--- src/rtl/instr_fetch.sv ---
`default_nettype none
// ============================================================================
// Module   : instr_fetch
// Summary  : PC holder issuing one-outstanding word fetches and presenting the
//            fetched instruction/PC/opcode to decode. Optional one-entry skid
//            buffer with fetch overlap when FETCH_OVERLAP_EN is defined.
// Revision : 1.0 - initial release
// ============================================================================
module instr_fetch #(
  parameter int              PC_W     = 32,
  parameter logic [PC_W-1:0] RESET_PC = {PC_W{1'b0}}
) (
  input  logic            clk,
  input  logic            rst_n,
  output logic            imem_req,
  output logic [PC_W-1:0] imem_addr,
  input  logic            imem_rvalid,
  input  logic [31:0]     imem_rdata,
  output logic            inst_valid,
  input  logic            inst_ready,
  output logic [31:0]     inst,
  output logic [PC_W-1:0] inst_pc,
  output logic [5:0]      opcode,
  input  logic            redir_valid,
  input  logic [PC_W-1:0] redir_pc
);

  localparam logic [PC_W-1:0] c_pc_step = PC_W'(4);

  typedef enum logic [1:0] {
    S_FETCH = 2'd0,
    S_WAIT  = 2'd1,
    S_HOLD  = 2'd2
  } state_t;

  state_t          r_state;
  logic [PC_W-1:0] r_pc;
  logic            r_outstanding;
  logic            r_discard;
  logic            r_imem_req;
  logic [PC_W-1:0] r_imem_addr;
  logic            r_inst_valid;
  logic [31:0]     r_inst;
  logic [PC_W-1:0] r_inst_pc;
  logic [5:0]      r_opcode;

  state_t          w_state_next;
  logic            w_rsp;
  logic            w_hs;
  logic            w_take;
  logic            w_out_keep;
  logic            w_issue;
  logic            w_discard_next;
  logic [PC_W-1:0] w_pc_next;
  logic            w_valid_next;
  logic [31:0]     w_inst_next;
  logic [PC_W-1:0] w_inst_pc_next;
  logic            w_unused_redir_lsb;

`ifdef FETCH_OVERLAP_EN
  logic            r_skid_valid;
  logic [31:0]     r_skid;
  logic [PC_W-1:0] r_skid_pc;
  logic            w_skid_valid_next;
  logic [31:0]     w_skid_next;
  logic [PC_W-1:0] w_skid_pc_next;
`endif

  assign w_unused_redir_lsb = ^redir_pc[1:0];

  always_comb begin
    w_rsp          = imem_rvalid & r_outstanding;
    w_hs           = (r_state == S_HOLD) & inst_ready;
    w_take         = w_rsp & ~r_discard & ~redir_valid;
    w_out_keep     = r_outstanding & ~w_rsp;
    w_discard_next = r_discard & ~w_rsp;
    w_pc_next      = r_pc;
    w_valid_next   = r_inst_valid;
    w_inst_next    = r_inst;
    w_inst_pc_next = r_inst_pc;
`ifdef FETCH_OVERLAP_EN
    w_skid_valid_next = r_skid_valid;
    w_skid_next       = r_skid;
    w_skid_pc_next    = r_skid_pc;
`endif

    if (redir_valid) begin
      // A still-pending response must be swallowed when it finally arrives.
      w_pc_next      = {redir_pc[PC_W-1:2], 2'b00};
      w_valid_next   = 1'b0;
      w_discard_next = w_out_keep;
`ifdef FETCH_OVERLAP_EN
      w_skid_valid_next = 1'b0;
`endif
    end else begin
      if (w_take) begin
        w_pc_next = r_pc + c_pc_step;
      end
      if (w_hs || !r_inst_valid) begin
        w_valid_next = 1'b0;
`ifdef FETCH_OVERLAP_EN
        if (r_skid_valid) begin
          w_valid_next      = 1'b1;
          w_inst_next       = r_skid;
          w_inst_pc_next    = r_skid_pc;
          w_skid_valid_next = 1'b0;
        end else if (w_take) begin
`else
        if (w_take) begin
`endif
          w_valid_next   = 1'b1;
          w_inst_next    = imem_rdata;
          w_inst_pc_next = r_pc;
        end
      end
`ifdef FETCH_OVERLAP_EN
      else if (w_take) begin
        w_skid_valid_next = 1'b1;
        w_skid_next       = imem_rdata;
        w_skid_pc_next    = r_pc;
      end
`endif
    end

`ifdef FETCH_OVERLAP_EN
    w_issue = !w_out_keep && !w_skid_valid_next;
`else
    w_issue = !w_out_keep && !w_valid_next;
`endif

    if (w_valid_next) begin
      w_state_next = S_HOLD;
    end else if (w_out_keep || w_issue) begin
      w_state_next = S_WAIT;
    end else begin
      w_state_next = S_FETCH;
    end
  end

  always_ff @(posedge clk or negedge rst_n) begin
    if (!rst_n) begin
      r_state       <= S_FETCH;
      r_pc          <= RESET_PC;
      r_outstanding <= 1'b0;
      r_discard     <= 1'b0;
      r_imem_req    <= 1'b0;
      r_imem_addr   <= RESET_PC;
      r_inst_valid  <= 1'b0;
      r_inst        <= 32'd0;
      r_inst_pc     <= RESET_PC;
      r_opcode      <= 6'd0;
`ifdef FETCH_OVERLAP_EN
      r_skid_valid  <= 1'b0;
      r_skid        <= 32'd0;
      r_skid_pc     <= RESET_PC;
`endif
    end else begin
      r_state       <= w_state_next;
      r_pc          <= w_pc_next;
      r_outstanding <= w_out_keep | w_issue;
      r_discard     <= w_discard_next;
      r_imem_req    <= w_issue;
      if (w_issue) begin
        r_imem_addr <= w_pc_next;
      end
      r_inst_valid  <= w_valid_next;
      r_inst        <= w_inst_next;
      r_inst_pc     <= w_inst_pc_next;
      r_opcode      <= w_valid_next ? w_inst_next[31:26] : 6'd0;
`ifdef FETCH_OVERLAP_EN
      r_skid_valid  <= w_skid_valid_next;
      r_skid        <= w_skid_next;
      r_skid_pc     <= w_skid_pc_next;
`endif
    end
  end

  assign imem_req   = r_imem_req;
  assign imem_addr  = r_imem_addr;
  assign inst_valid = r_inst_valid;
  assign inst       = r_inst;
  assign inst_pc    = r_inst_pc;
  assign opcode     = r_opcode;

endmodule
`default_nettype wire

--- config.mk ---
export PLATFORM = ihp-sg13g2
export DESIGN_NAME = instr_fetch
export DESIGN_NICKNAME = d
export VERILOG_FILES = /design/src/rtl/instr_fetch.sv
export SDC_FILE = /design/constraint.sdc
export NUM_CORES = 1
export LEC_CHECK = 0
export ABC_AREA = 0
export BUFFER_PORTS_ARGS = -buffer_cell sg13g2_buf_1
export CAP_MARGIN = 20
export CELL_PAD_IN_SITES_DETAIL_PLACEMENT = 1
export CELL_PAD_IN_SITES_GLOBAL_PLACEMENT = 2
export CORE_ASPECT_RATIO = 1.1
export CORE_MARGIN = 18
export CORE_UTILIZATION = 37
export CTS_CLUSTER_SIZE = 8
export DETAILED_ROUTE_END_ITERATION = 8
export PLACE_DENSITY = 0.9
export SLEW_MARGIN = 10
export SYNTH_ARGS = -nofsm -noshare
export SYNTH_HDL_FRONTEND = slang
export SYNTH_SLANG_ARGS = --single-unit
--- constraint.sdc ---
create_clock -name clk -period 1.6 [get_ports clk]
set_input_delay 0 -clock clk [delete_from_list [all_inputs] [get_ports clk]]
set_output_delay 0 -clock clk [all_outputs]
set_load 0.01 [all_outputs]
**Yosys cells after proc, flatten, opt, wreduce, memory -nomap -nowiden**

Cells that the tools add are included.
W data, S select, Z words.

- Bits in registers: 140
- Input bits: 69
- Output and inout bits: 104
- Logic and storage cells: 42

- Add/subtract/negate cells: 1
- Equal/unequal tests: 1
- Multiplexer cells: 12
- Bitwise logic cells: 10
- Reductions and logical operators: 7

Operators with widths:

| kind | count |
|---|---|
| $mux W32 | 5 |
| $add A32 B3 Y32 const B | 1 |
| $and A1 B1 Y1 | 6 |
| $mux W6 | 1 |
| $mux W1 | 5 |
| $logic_not A1 Y1 | 3 |
| $not A1 Y1 | 3 |
| $reduce_and A3 Y1 | 1 |
| $eq A2 B2 Y1 const B | 1 |
| $logic_or A1 B1 Y1 | 2 |
| $mux W2 | 1 |
| $logic_and A1 B1 Y1 | 1 |
| $or A1 B1 Y1 | 1 |

**Depth between registers and ports, before layout**

Gate-level depths: netlist of run 1.

- Depth in word-level cells: 11
- Depth in mapped cells: 10
- Depth with buffers taken out: 6

**Worst setup path after synthesis of run 1**

OpenSTA, ideal clock, no wires.

- Path kind: reg2reg
- From: register r_pc[9]
- To: register r_pc[29]
- Library setup time: 0.118 ns
- Arrival time: 1.074 ns
- Data required time: 1.482 ns
- Setup slack: 0.408 ns
- Cell stages (with the launch flop): 8
- Buffers on the path: 2
- Clock period less this slack: 1.192 ns
- Path through: dfrbpq_1 and4_1 buf_2 nand4_1 buf_4 nor4_2 xnor2_1 mux2_1

- Word-level cells in the longest chain between the ends: 3

Ends and longest elaborated chain:

| what | RTL line | text |
|---|---|---|
| start: declaration | 37 | `logic [PC_W-1:0] r_pc;` |
| start signal: assignment | 159 | `r_pc <= w_pc_next;` |
| $add A32 B3 Y32 | 97 | `w_pc_next = r_pc + c_pc_step;` |
| $mux W32 | 96 | `if (w_take) begin` |
| $mux W32 | 87 | `if (redir_valid) begin` |
| via w_pc_next[29] | 54 | `logic [PC_W-1:0] w_pc_next;` |

The timed path passes the listed nets, and every way through them passes these cells.
A chain may end at the register's enable or synchronous reset.

**Worst setup path in the final report of run 1**

- From: register r_pc[9]
- To: register r_pc[22]

Same word-level chain as after synthesis.

==> results.sh, run 1 <==
export IMPL_outcome="finished with violations"
export IMPL_violations="max-fanout violations"
export IMPL_grt_use_total_pct=8.35
export IMPL_syn_inst=490
export IMPL_final_setup_viol_count=0
export IMPL_cts_tree="done"
export IMPL_drt_iter0_drc=140
export IMPL_ys_ff_latch=139
export IMPL_layout_common_cells="232 x buf_1, 139 x dfrbpq_1, 79 x mux2_1, 63 x dlygate4sd3_1"
export IMPL_min_period_ns=1.45
export IMPL_area_growth_pct=36.7
export IMPL_drive_gt1_share_pct=8.31
export IMPL_reg2reg_depth=7
export IMPL_fin_skew_ns=0.00625
export IMPL_num_fill_cells=1827
export IMPL_ioPinCount=173
export IMPL_clkSlewWorstSetupHoldPaths_ns=0.03
export IMPL_vias=4832
export IMPL_drtPass1Iterations=4
export IMPL_grt_overflow_total=0
export IMPL_ant_nets=0
export IMPL_min_path_type="input pin to asynchronous set/reset pin"
export IMPL_avgSynthCellArea_um2=22.3
export IMPL_cp_arrival_ns=1.69
export IMPL_slew_headroom_pct=82.0
export IMPL_power_density_nw_per_um2=786
export IMPL_synth_top_area_share_pct=62.3
export IMPL_yosys_top_cells_area="dfrbpq_1 62%, mux2_1 13%, o21ai_1 3.3%, nand2_1 2.7%, xnor2_1 2.7%"
export IMPL_worst_pin_slew_ns=0.451
export IMPL_num_tap_cells=0
export IMPL_ys_types=33
export IMPL_cts_repair_resize_count=0
export IMPL_cp_cell_sequence="and4_1 > nand4_1 > buf_2 > buf_1 > nor3_2 > xnor2_1 > mux2_1"
export IMPL_root_buffer="buf_8"
export IMPL_required_ns=1.85
export IMPL_clock_latency_ns=0.37
export IMPL_routed_wl_mm=26.7
export IMPL_post_route_drc_count=0
export IMPL_grt_pass1_vias=5345
export IMPL_drv_fanout=1
export IMPL_r2r_end="r_pc[22]"
export IMPL_antennaDiodeCount=0
export IMPL_endpoint_kind="register"
export IMPL_cap_violations=0
export IMPL_cts_sinks=139
export IMPL_initial_core_util_pct=37.7
export IMPL_slew_violations=0
export IMPL_antenna_found_initial=0
export IMPL_crit_path_start_kind="register"
export IMPL_die_w_um=200
export IMPL_fin_tns_setup_ns=0
export IMPL_routed_via_density=5.91
export IMPL_seqCellArea_um2=6810
export IMPL_grt_max_degree=17
export IMPL_port_buffers=170
export IMPL_die_h_um=216
export IMPL_die_area_um2=43200
export IMPL_cp_slowest_stage_delay_ns=0.25
export IMPL_wl_per_cell_um=32.6
export IMPL_grt_pass1_wl_mm=41.3
export IMPL_rsz0062_at_grt="false"
export IMPL_synth_cell_area_um2=10900
export IMPL_reg2reg_slack_ns=0.15
export IMPL_path_delay_family="simple AND/OR/NAND/NOR gates"
export IMPL_post_route_period_util_pct=90.3
export IMPL_r2r_start="r_pc[9]"
export IMPL_seq_area_frac_synth_pct=62.3
export IMPL_yosysTopAreaCell="dfrbpq_1"
export IMPL_hold_violations=0
export IMPL_cp_max_fo=7
export IMPL_clk_path_buf_depth=3
export IMPL_syn_nets=559
export IMPL_vdd_drop_max_uv=9810
export IMPL_multi_input_area_um2=3660
export IMPL_p_leak_nw=928
export IMPL_crit_buf_inv=2
export IMPL_critPathSlowestCell="and4_1"
export IMPL_rows=47
export IMPL_final_common_cell="buf_1"
export IMPL_cts_max_level=5
export IMPL_fmax_mhz=692
export IMPL_tritoncts_num_buffers=49
export IMPL_place_congestion=0.509
export IMPL_whs_ns=0.00136
export IMPL_ys_warn_count=1
export IMPL_core_area_um2=29000
export IMPL_finalPower_w=0.0118
export IMPL_hpwl_mm=19.5
export IMPL_fin_nets=878
export IMPL_crit_type="register to register"
[cell families (layout without fill, tap and decap cells)]
logic type / Yosys count / count (layout) / share of synthesized area, %
AO/OA/AOI/OAI: 63 / 63 / 5.49
AND/OR/NAND/NOR: 127 / 127 / 11.4
buffers and inverters: 56 / 384 / 4.25
XOR/XNOR: 26 / 26 / 3.45
multiplexers: 79 / 79 / 13.1
flip-flops: 139 / 139 / 62.3
[worst max path at each step]
| stage | start | endpoint | cells after the start |
|---|---|---|---|
| after floorplan | r_pc[9] | r_pc[29] | 7 |
| after detailed placement | r_pc[9] | imem_addr[26] | 7 |
| after global placement | r_pc[11] | r_pc[22] | 7 |
| after global routing | r_pc[9] | imem_addr[26] | 7 |
| final | r_pc[9] | r_pc[22] | 7 |
| after CTS | r_pc[9] | imem_addr[26] | 7 |
[state kept, by name, summed over array words and instances, names as in the netlist]
register / flops
inst: 32
inst_pc: 32
imem_addr: 32
r_state: 1
inst_valid: 1
r_discard: 1
r_outstanding: 1
r_pc: 32
opcode: 6
imem_req: 1
[per-stage QoR]
| step | utilization [%] | instances | setup slack [ns] | cell area, um^2 |
|---|---|---|---|---|
| 2_1_floorplan | - | 490 | 0.408 | 10900 |
| 3_3_place_gp | 42.6 | 695 | 0.192 | 12400 |
| 3_5_place_dp | 42.6 | 695 | 0.160 | 12400 |
| 4_1_cts | 51.6 | 818 | 0.141 | 14900 |
| 5_1_grt | 51.6 | 818 | 0.0354 | 14900 |
| 6_report | 51.6 | 818 | 0.155 | 14900 |
[final cells by class]
type	count	area share [%]
Multi-Input combinational cell	295	24.5
Timing Repair Buffer	302	18.7
Clock inverter	11	0.401
Clock buffer	49	10.1
Inverter	22	0.838
Sequential cell	139	45.6
[routing by layer]
layer | vias up | wire, um | track usage [%]
Metal4 | 2 | 201 | 0
Metal1 | 2471 | - | -
Metal2 | 2309 | 15300 | 21.9
Metal3 | 50 | 11200 | 12.4
Metal5 | - | 2 | 0
[synth_stat cells]
cell type  number
nand4_1        10
nor4_2          5
mux2_1         79
buf_2          13
xnor2_1        20
dfrbpq_1      139
nand2_1        40
and3_1          3
nor2_1          7
and4_1          5
buf_1          14
nand3b_1        3
inv_4           1
or4_1           2
a21o_1          2
nand2_2         1
a21oi_1         9
xor2_1          6
or3_1           1
and2_1         10
nand2b_1        2
inv_1          21
nor3_1          2
a22oi_1        12
nor3_2          4
nand3_1        24
o21ai_1        40
buf_8           2
or2_1           2
nor4_1          1
nor2_2          1
buf_4           5
nor2b_1         4
[power by group]
part | internal (W) | switching (W)
Sequential | 0.00568 | 0.000283
Combinational | 0.000734 | 0.000809
Clock | 0.00298 | 0.00127
Total | 0.00939 | 0.00236
[worst reg2reg max path, stage delays in order (launching register included)]
cell and delay [ns]:
dfrbpq_1 0.22, and4_1 0.25, nand4_1 0.16, buf_2 0.17
buf_1 0.16, nor3_2 0.15, xnor2_1 0.12, mux2_1 0.11
[repair_timing]
action                                  CTS  global route
hold endpoints to repair                100             0
hold buffers                             63             0
setup buffers                             0             0
endpoints found under the setup margin    0             0
(Power assumes the default switching activity.)
==> inputs of run 2 (changes only) <==
Settings changed: CTS_CLUSTER_DIAMETER from default to 150, PLACE_DENSITY 0.9 to 0.78.
==> run 2 against run 1 <==
- the run still ends with max-fanout violations unresolved
- highest routed layer is now Metal4
- global-route usage fell by 0.092 points
- sequential share of layout area barely moved
- first-iteration DRC count rose by 34%
- fmax fell by 2.2%
- flip-flop and latch count did not move
- via count barely moved
- critical path type unchanged
==> results.sh, run 2 (same netlist as run 1, synthesis figures left out) <==
export IMPL_outcome="finished with violations"
export IMPL_violations="max-fanout violations"
export IMPL_holdPathStages=4
export IMPL_layout_common_cells="234 x buf_1, 139 x dfrbpq_1, 79 x mux2_1, 65 x dlygate4sd3_1"
export IMPL_slew_headroom_pct=86.3
export IMPL_fin_tns_setup_ns=0
export IMPL_crit_buf_inv=2
export IMPL_cp_arrival_ns=1.73
export IMPL_grt_max_degree=17
export IMPL_grt_use_metal2_pct=21.4
export IMPL_die_area_um2=43200
export IMPL_rows=47
export IMPL_hold_path_startpoint="inst_ready"
export IMPL_die_w_um=200
export IMPL_cts_max_level=5
export IMPL_initial_core_util_pct=37.7
export IMPL_cp_cell_sequence="and4_1 > nand4_1 > buf_1 > buf_2 > nor4_2 > xnor2_1 > mux2_1"
export IMPL_grt_overflow_total=0
export IMPL_root_buffer="buf_8"
export IMPL_final_setup_viol_count=0
export IMPL_clock_latency_ns=0.37
export IMPL_antennaDiodeCount=0
export IMPL_num_fill_cells=1801
export IMPL_critPathSlowestCell="and4_1"
export IMPL_clkSlewWorstSetupHoldPaths_ns=0.03
export IMPL_hold_path_endpoint="inst_valid"
export IMPL_antenna_found_initial=0
export IMPL_port_buffers=170
export IMPL_clk_path_buf_depth=3
export IMPL_post_route_drc_count=0
export IMPL_min_period_ns=1.48
export IMPL_crit_type="register to register"
export IMPL_seqCellArea_um2=6810
export IMPL_routed_via_density=5.90
export IMPL_drive_gt1_share_pct=7.94
export IMPL_post_route_period_util_pct=92.4
export IMPL_core_area_um2=29000
export IMPL_cp_slowest_stage_delay_ns=0.25
export IMPL_dpl_cell_count=694
export IMPL_path_delay_family="simple AND/OR/NAND/NOR gates"
export IMPL_die_h_um=216
export IMPL_wl_per_cell_um=32.5
export IMPL_place_congestion=0.515
export IMPL_grt_pass1_vias=5429
export IMPL_cts_tree="done"
export IMPL_busiest_layer="Metal2"
export IMPL_cts_setup_buffers=0
export IMPL_hold_buffers=65
export IMPL_hpwl_mm=19.8
export IMPL_fin_nets=879
export IMPL_grt_use_total_pct=8.26
export IMPL_ioPinCount=173
export IMPL_worst_pin_slew_ns=0.343
export IMPL_area_growth_pct=36.8
export IMPL_vdd_drop_max_uv=8340
export IMPL_cts_repair_resize_count=0
export IMPL_drv_fanout=1
export IMPL_layoutNonFillerInstCount=819
export IMPL_vias=4831
export IMPL_routed_wl_mm=26.6
export IMPL_tritoncts_num_buffers=49
export IMPL_multi_input_area_um2=3660
export IMPL_reg2reg_slack_ns=0.12
export IMPL_ant_nets=0
export IMPL_grtUsagemetal4_pct=0
export IMPL_grt_util_metal3_pct=12.4
export IMPL_p_leak_nw=930
export IMPL_power_density_nw_per_um2=784
export IMPL_crit_path_start_kind="register"
export IMPL_cts_sinks=139
export IMPL_fmax_mhz=676
export IMPL_num_tap_cells=0
export IMPL_hold_violations=0
export IMPL_grt_pass1_wl_mm=40.8
export IMPL_min_path_type="input pin to register"
export IMPL_drtPass1Iterations=4
export IMPL_fin_skew_ns=0.00856
export IMPL_endpoint_kind="register"
export IMPL_cap_violations=0
export IMPL_drt_iter0_drc=188
export IMPL_final_common_cell="buf_1"
export IMPL_r2r_end="r_pc[28]"
export IMPL_rsz0062_at_grt="false"
export IMPL_r2r_start="r_pc[9]"
export IMPL_reg2reg_depth=7
export IMPL_slew_violations=0
export IMPL_cp_max_fo=8
export IMPL_required_ns=1.85
## run 2: how the worst max path moves through the flow
stage / from / end / cells after the start
floorplan: r_pc[9] / r_pc[29] / 7
finish: r_pc[9] / r_pc[28] / 7
global placement: r_pc[9] / r_pc[28] / 7
detailed placement: r_pc[9] / r_pc[28] / 7
global route: r_pc[9] / r_pc[28] / 7
CTS: r_pc[15] / r_pc[23] / 7
## run 2: final cells by class
type,instances,share of cell area (%)
inverters,22,0.837
flip-flops and latches,139,45.5
multi-input cells,295,24.5
repair buffers,303,18.7
clock buffers,49,10.1
clock inverters,11,0.400
## run 2: metal layers
layer	vias to the layer above	wire [um]	part of all wire [%]
Metal1	2478	-	-
Metal4	0	213	0.80
Metal2	2309	15000	56
Metal5	-	0	0
Metal3	44	11400	43
## run 2: metrics by stage
step	power, W	util [%]	setup WS [ns]	cell area (um^2)	hold slack, ns
2_1_floorplan	0.00668	-	0.408	10900	0.0970
3_3_place_gp	0.00738	42.5	0.197	12300	0.186
3_5_place_dp	0.00744	42.5	0.121	12300	0.187
4_1_cts	0.0118	51.6	0.108	15000	0.0852
5_1_grt	0.0122	51.6	0.0274	15000	0.115
6_report	0.0117	51.6	0.121	15000	0.109
## run 2: power breakdown
group          switching (W)  internal, W
combinational       0.000787     0.000733
clock                0.00127      0.00298
sequential          0.000280      0.00568
total                0.00234      0.00939
## run 2: worst reg2reg max path, delay by kind of cell, from the launching register on
| kind | cells | stage delay [ns] |
|---|---|---|
| flops | 1 | 0.22 |
| mux | 1 | 0.11 |
| simple gates | 3 | 0.59 |
| xor+xnor | 1 | 0.12 |
| buf+inv | 2 | 0.32 |
==> inputs of run 3 (changes only) <==
Settings changed: CORE_UTILIZATION 37 to 33, PLACE_DENSITY 0.78 to default, PLACE_DENSITY_LB_ADDON from default to 0.1.
Clock period 1.6 ns to 1.26 ns, I/O delays scaled along.
==> run 3 against run 2 <==
- the run still ends with max-fanout violations unresolved
- routed wire length grew 0.95%
- register-to-register slack lost 0.09 ns
- critical path depth is the same
- flip-flop and latch count is the same
- largest power group unchanged
==> results.sh, run 3 (same netlist as run 1, synthesis figures left out) <==
export IMPL_crit_path_start_kind="register"
export IMPL_vias=4816
export IMPL_routed_wl_mm=26.9
export IMPL_layoutNonFillerInstCount=857
export IMPL_cap_violations=0
export IMPL_clkSlewWorstSetupHoldPaths_ns=0.03
export IMPL_post_route_period_util_pct=97.2
export IMPL_rows=50
export IMPL_ant_nets=0
export IMPL_topRoutingLayerUsed="Metal4"
export IMPL_startpoint="r_pc[10]"
export IMPL_vdd_drop_max_uv=13000
export IMPL_cts_max_level=5
export IMPL_tritoncts_num_buffers=49
export IMPL_multi_input_area_um2=3680
export IMPL_seqCellArea_um2=6820
export IMPL_rsz0062_at_grt="true"
export IMPL_fin_skew_ns=0.00549
export IMPL_slew_headroom_pct=90.3
export IMPL_drive_gt1_share_pct=11.9
export IMPL_grt_max_degree=17
export IMPL_drtPass1Iterations=4
export IMPL_antenna_found_initial=0
export IMPL_ioPinCount=173
export IMPL_cp_max_fo=6
export IMPL_cp_slowest_stage_delay_ns=0.21
export IMPL_endpoint_kind="register"
export IMPL_root_buffer="buf_8"
export IMPL_drt_iter0_drc=180
export IMPL_die_area_um2=47500
export IMPL_cts_sinks=139
export IMPL_cp_cell_sequence="and4_2 > nand4_1 > buf_4 > buf_8 > nor4_2 > xnor2_1 > mux2_1"
export IMPL_dr_wl_metal3_mm=12.4
export IMPL_fin_tns_setup_ns=0
export IMPL_area_growth_pct=41.1
export IMPL_cp_arrival_ns=1.48
export IMPL_final_setup_viol_count=0
export IMPL_outcome="finished with violations"
export IMPL_power_density_nw_per_um2=970
export IMPL_seq_power_share_pct=50.4
export IMPL_crit_buf_inv=2
export IMPL_grt_overflow_total=0
export IMPL_critPathSlowestCell="and4_2"
export IMPL_hold_violations=0
export IMPL_p_int_w=0.0120
export IMPL_clock_latency_ns=0.37
export IMPL_p_clk_share_pct=36.3
export IMPL_switching_share_pct=19.9
export IMPL_layout_common_cells="247 x buf_1, 134 x dfrbpq_1, 79 x mux2_1, 65 x dlygate4sd3_1"
export IMPL_initial_core_util_pct=33.4
export IMPL_antennaDiodeCount=0
export IMPL_fmax_mhz=816
export IMPL_drv_fanout=1
export IMPL_place_congestion=0.548
export IMPL_violations="max-fanout violations"
export IMPL_crit_type="register to register"
export IMPL_routed_via_density=5.62
export IMPL_port_buffers=170
export IMPL_post_route_drc_count=0
export IMPL_hold_path_startpoint="inst_ready"
export IMPL_slew_violations=0
export IMPL_die_w_um=210
export IMPL_cts_tree="done"
export IMPL_grt_use_total_pct=7.61
export IMPL_clk_path_buf_depth=3
export IMPL_combPwrFrac_pct=13.3
export IMPL_grt_pass1_vias=5406
export IMPL_required_ns=1.51
export IMPL_final_common_cell="buf_1"
export IMPL_worst_pin_slew_ns=0.244
export IMPL_num_tap_cells=0
export IMPL_path_delay_family="simple AND/OR/NAND/NOR gates"
export IMPL_min_path_type="input pin to register"
export IMPL_dr_wl_metal4_um=285
export IMPL_grt_pass1_wl_mm=40.5
export IMPL_switchingPower_w=0.00298
export IMPL_min_period_ns=1.22
export IMPL_dpl_cell_count=721
export IMPL_core_area_um2=32700
export IMPL_fin_nets=917
export IMPL_metal2_length_mm=14.2
export IMPL_whs_ns=0.0894
export IMPL_hpwl_mm=20.3
export IMPL_wl_per_cell_um=31.3
export IMPL_p_leak_nw=1140
export IMPL_r2r_start="r_pc[10]"
export IMPL_num_fill_cells=2088
export IMPL_die_h_um=227
run 3: worst reg2reg max path, stage delays in order, from the launching register on:
cell and delay [ns]:
dfrbpq_1 0.18, and4_2 0.21, nand4_1 0.14, buf_4 0.14, buf_8 0.08, nor4_2 0.14
xnor2_1 0.13, mux2_1 0.10
run 3: stage by stage:
stage          setup slack [ns]  power (W)  cell area, um^2  util (%)
2_1_floorplan            0.0680    0.00848            10900         -
3_3_place_gp            0.00182    0.00945            12700      38.6
3_5_place_dp            -0.0567    0.00949            12700      38.6
4_1_cts                -0.00190     0.0151            15300      46.7
5_1_grt                 -0.0733     0.0156            15400      47.1
6_report                 0.0352     0.0150            15400      47.1
run 3: layout make-up:
type | instances | share of cell area [%]
clock buffers | 49 | 9.75
clock inverters | 11 | 0.388
inverters | 22 | 0.812
repair buffers | 341 | 21.0
multi-input cells | 295 | 23.8
flip-flops and latches | 139 | 44.2
run 3: timing repair:
item	CTS	global route
resized for setup	3	14
setup buffers	3	8
hold buffers	65	0
pin swaps	2	27
endpoints found under the setup margin	8	24
endpoints found under the hold margin	107	0
run 3: power groups by stage:
stage / combinational (W) / sequential (W) / clock [W]
final: 0.00200 / 0.00753 / 0.00543
after CTS: 0.00205 / 0.00754 / 0.00549
after floorplan: 0.000771 / 0.00771 / 0
after detailed placement: 0.00191 / 0.00758 / 0
after global routing: 0.00222 / 0.00762 / 0.00575
after global placement: 0.00190 / 0.00755 / 0
run 3: worst paths after layout:
kind / endpoint / slack, ns / cells past startpoint
min reg2reg: inst_pc[30] / 0.28 / 2
min in group asynchronous: inst_pc[5] / 0.31 / 3
max in group asynchronous: inst_pc[26] / 0.47 / 5
max reg2reg: r_pc[27] / 0.04 / 7
min: inst_valid / 0.09 / 5
max: r_pc[27] / 0.04 / 7
run 3: layer usage:
layer / track usage, % / vias up
Metal4: 0.188 / 0
Metal1: - / 2546
Metal2: 18.7 / 2238
Metal3: 12.3 / 32
Metal5: 0 / -
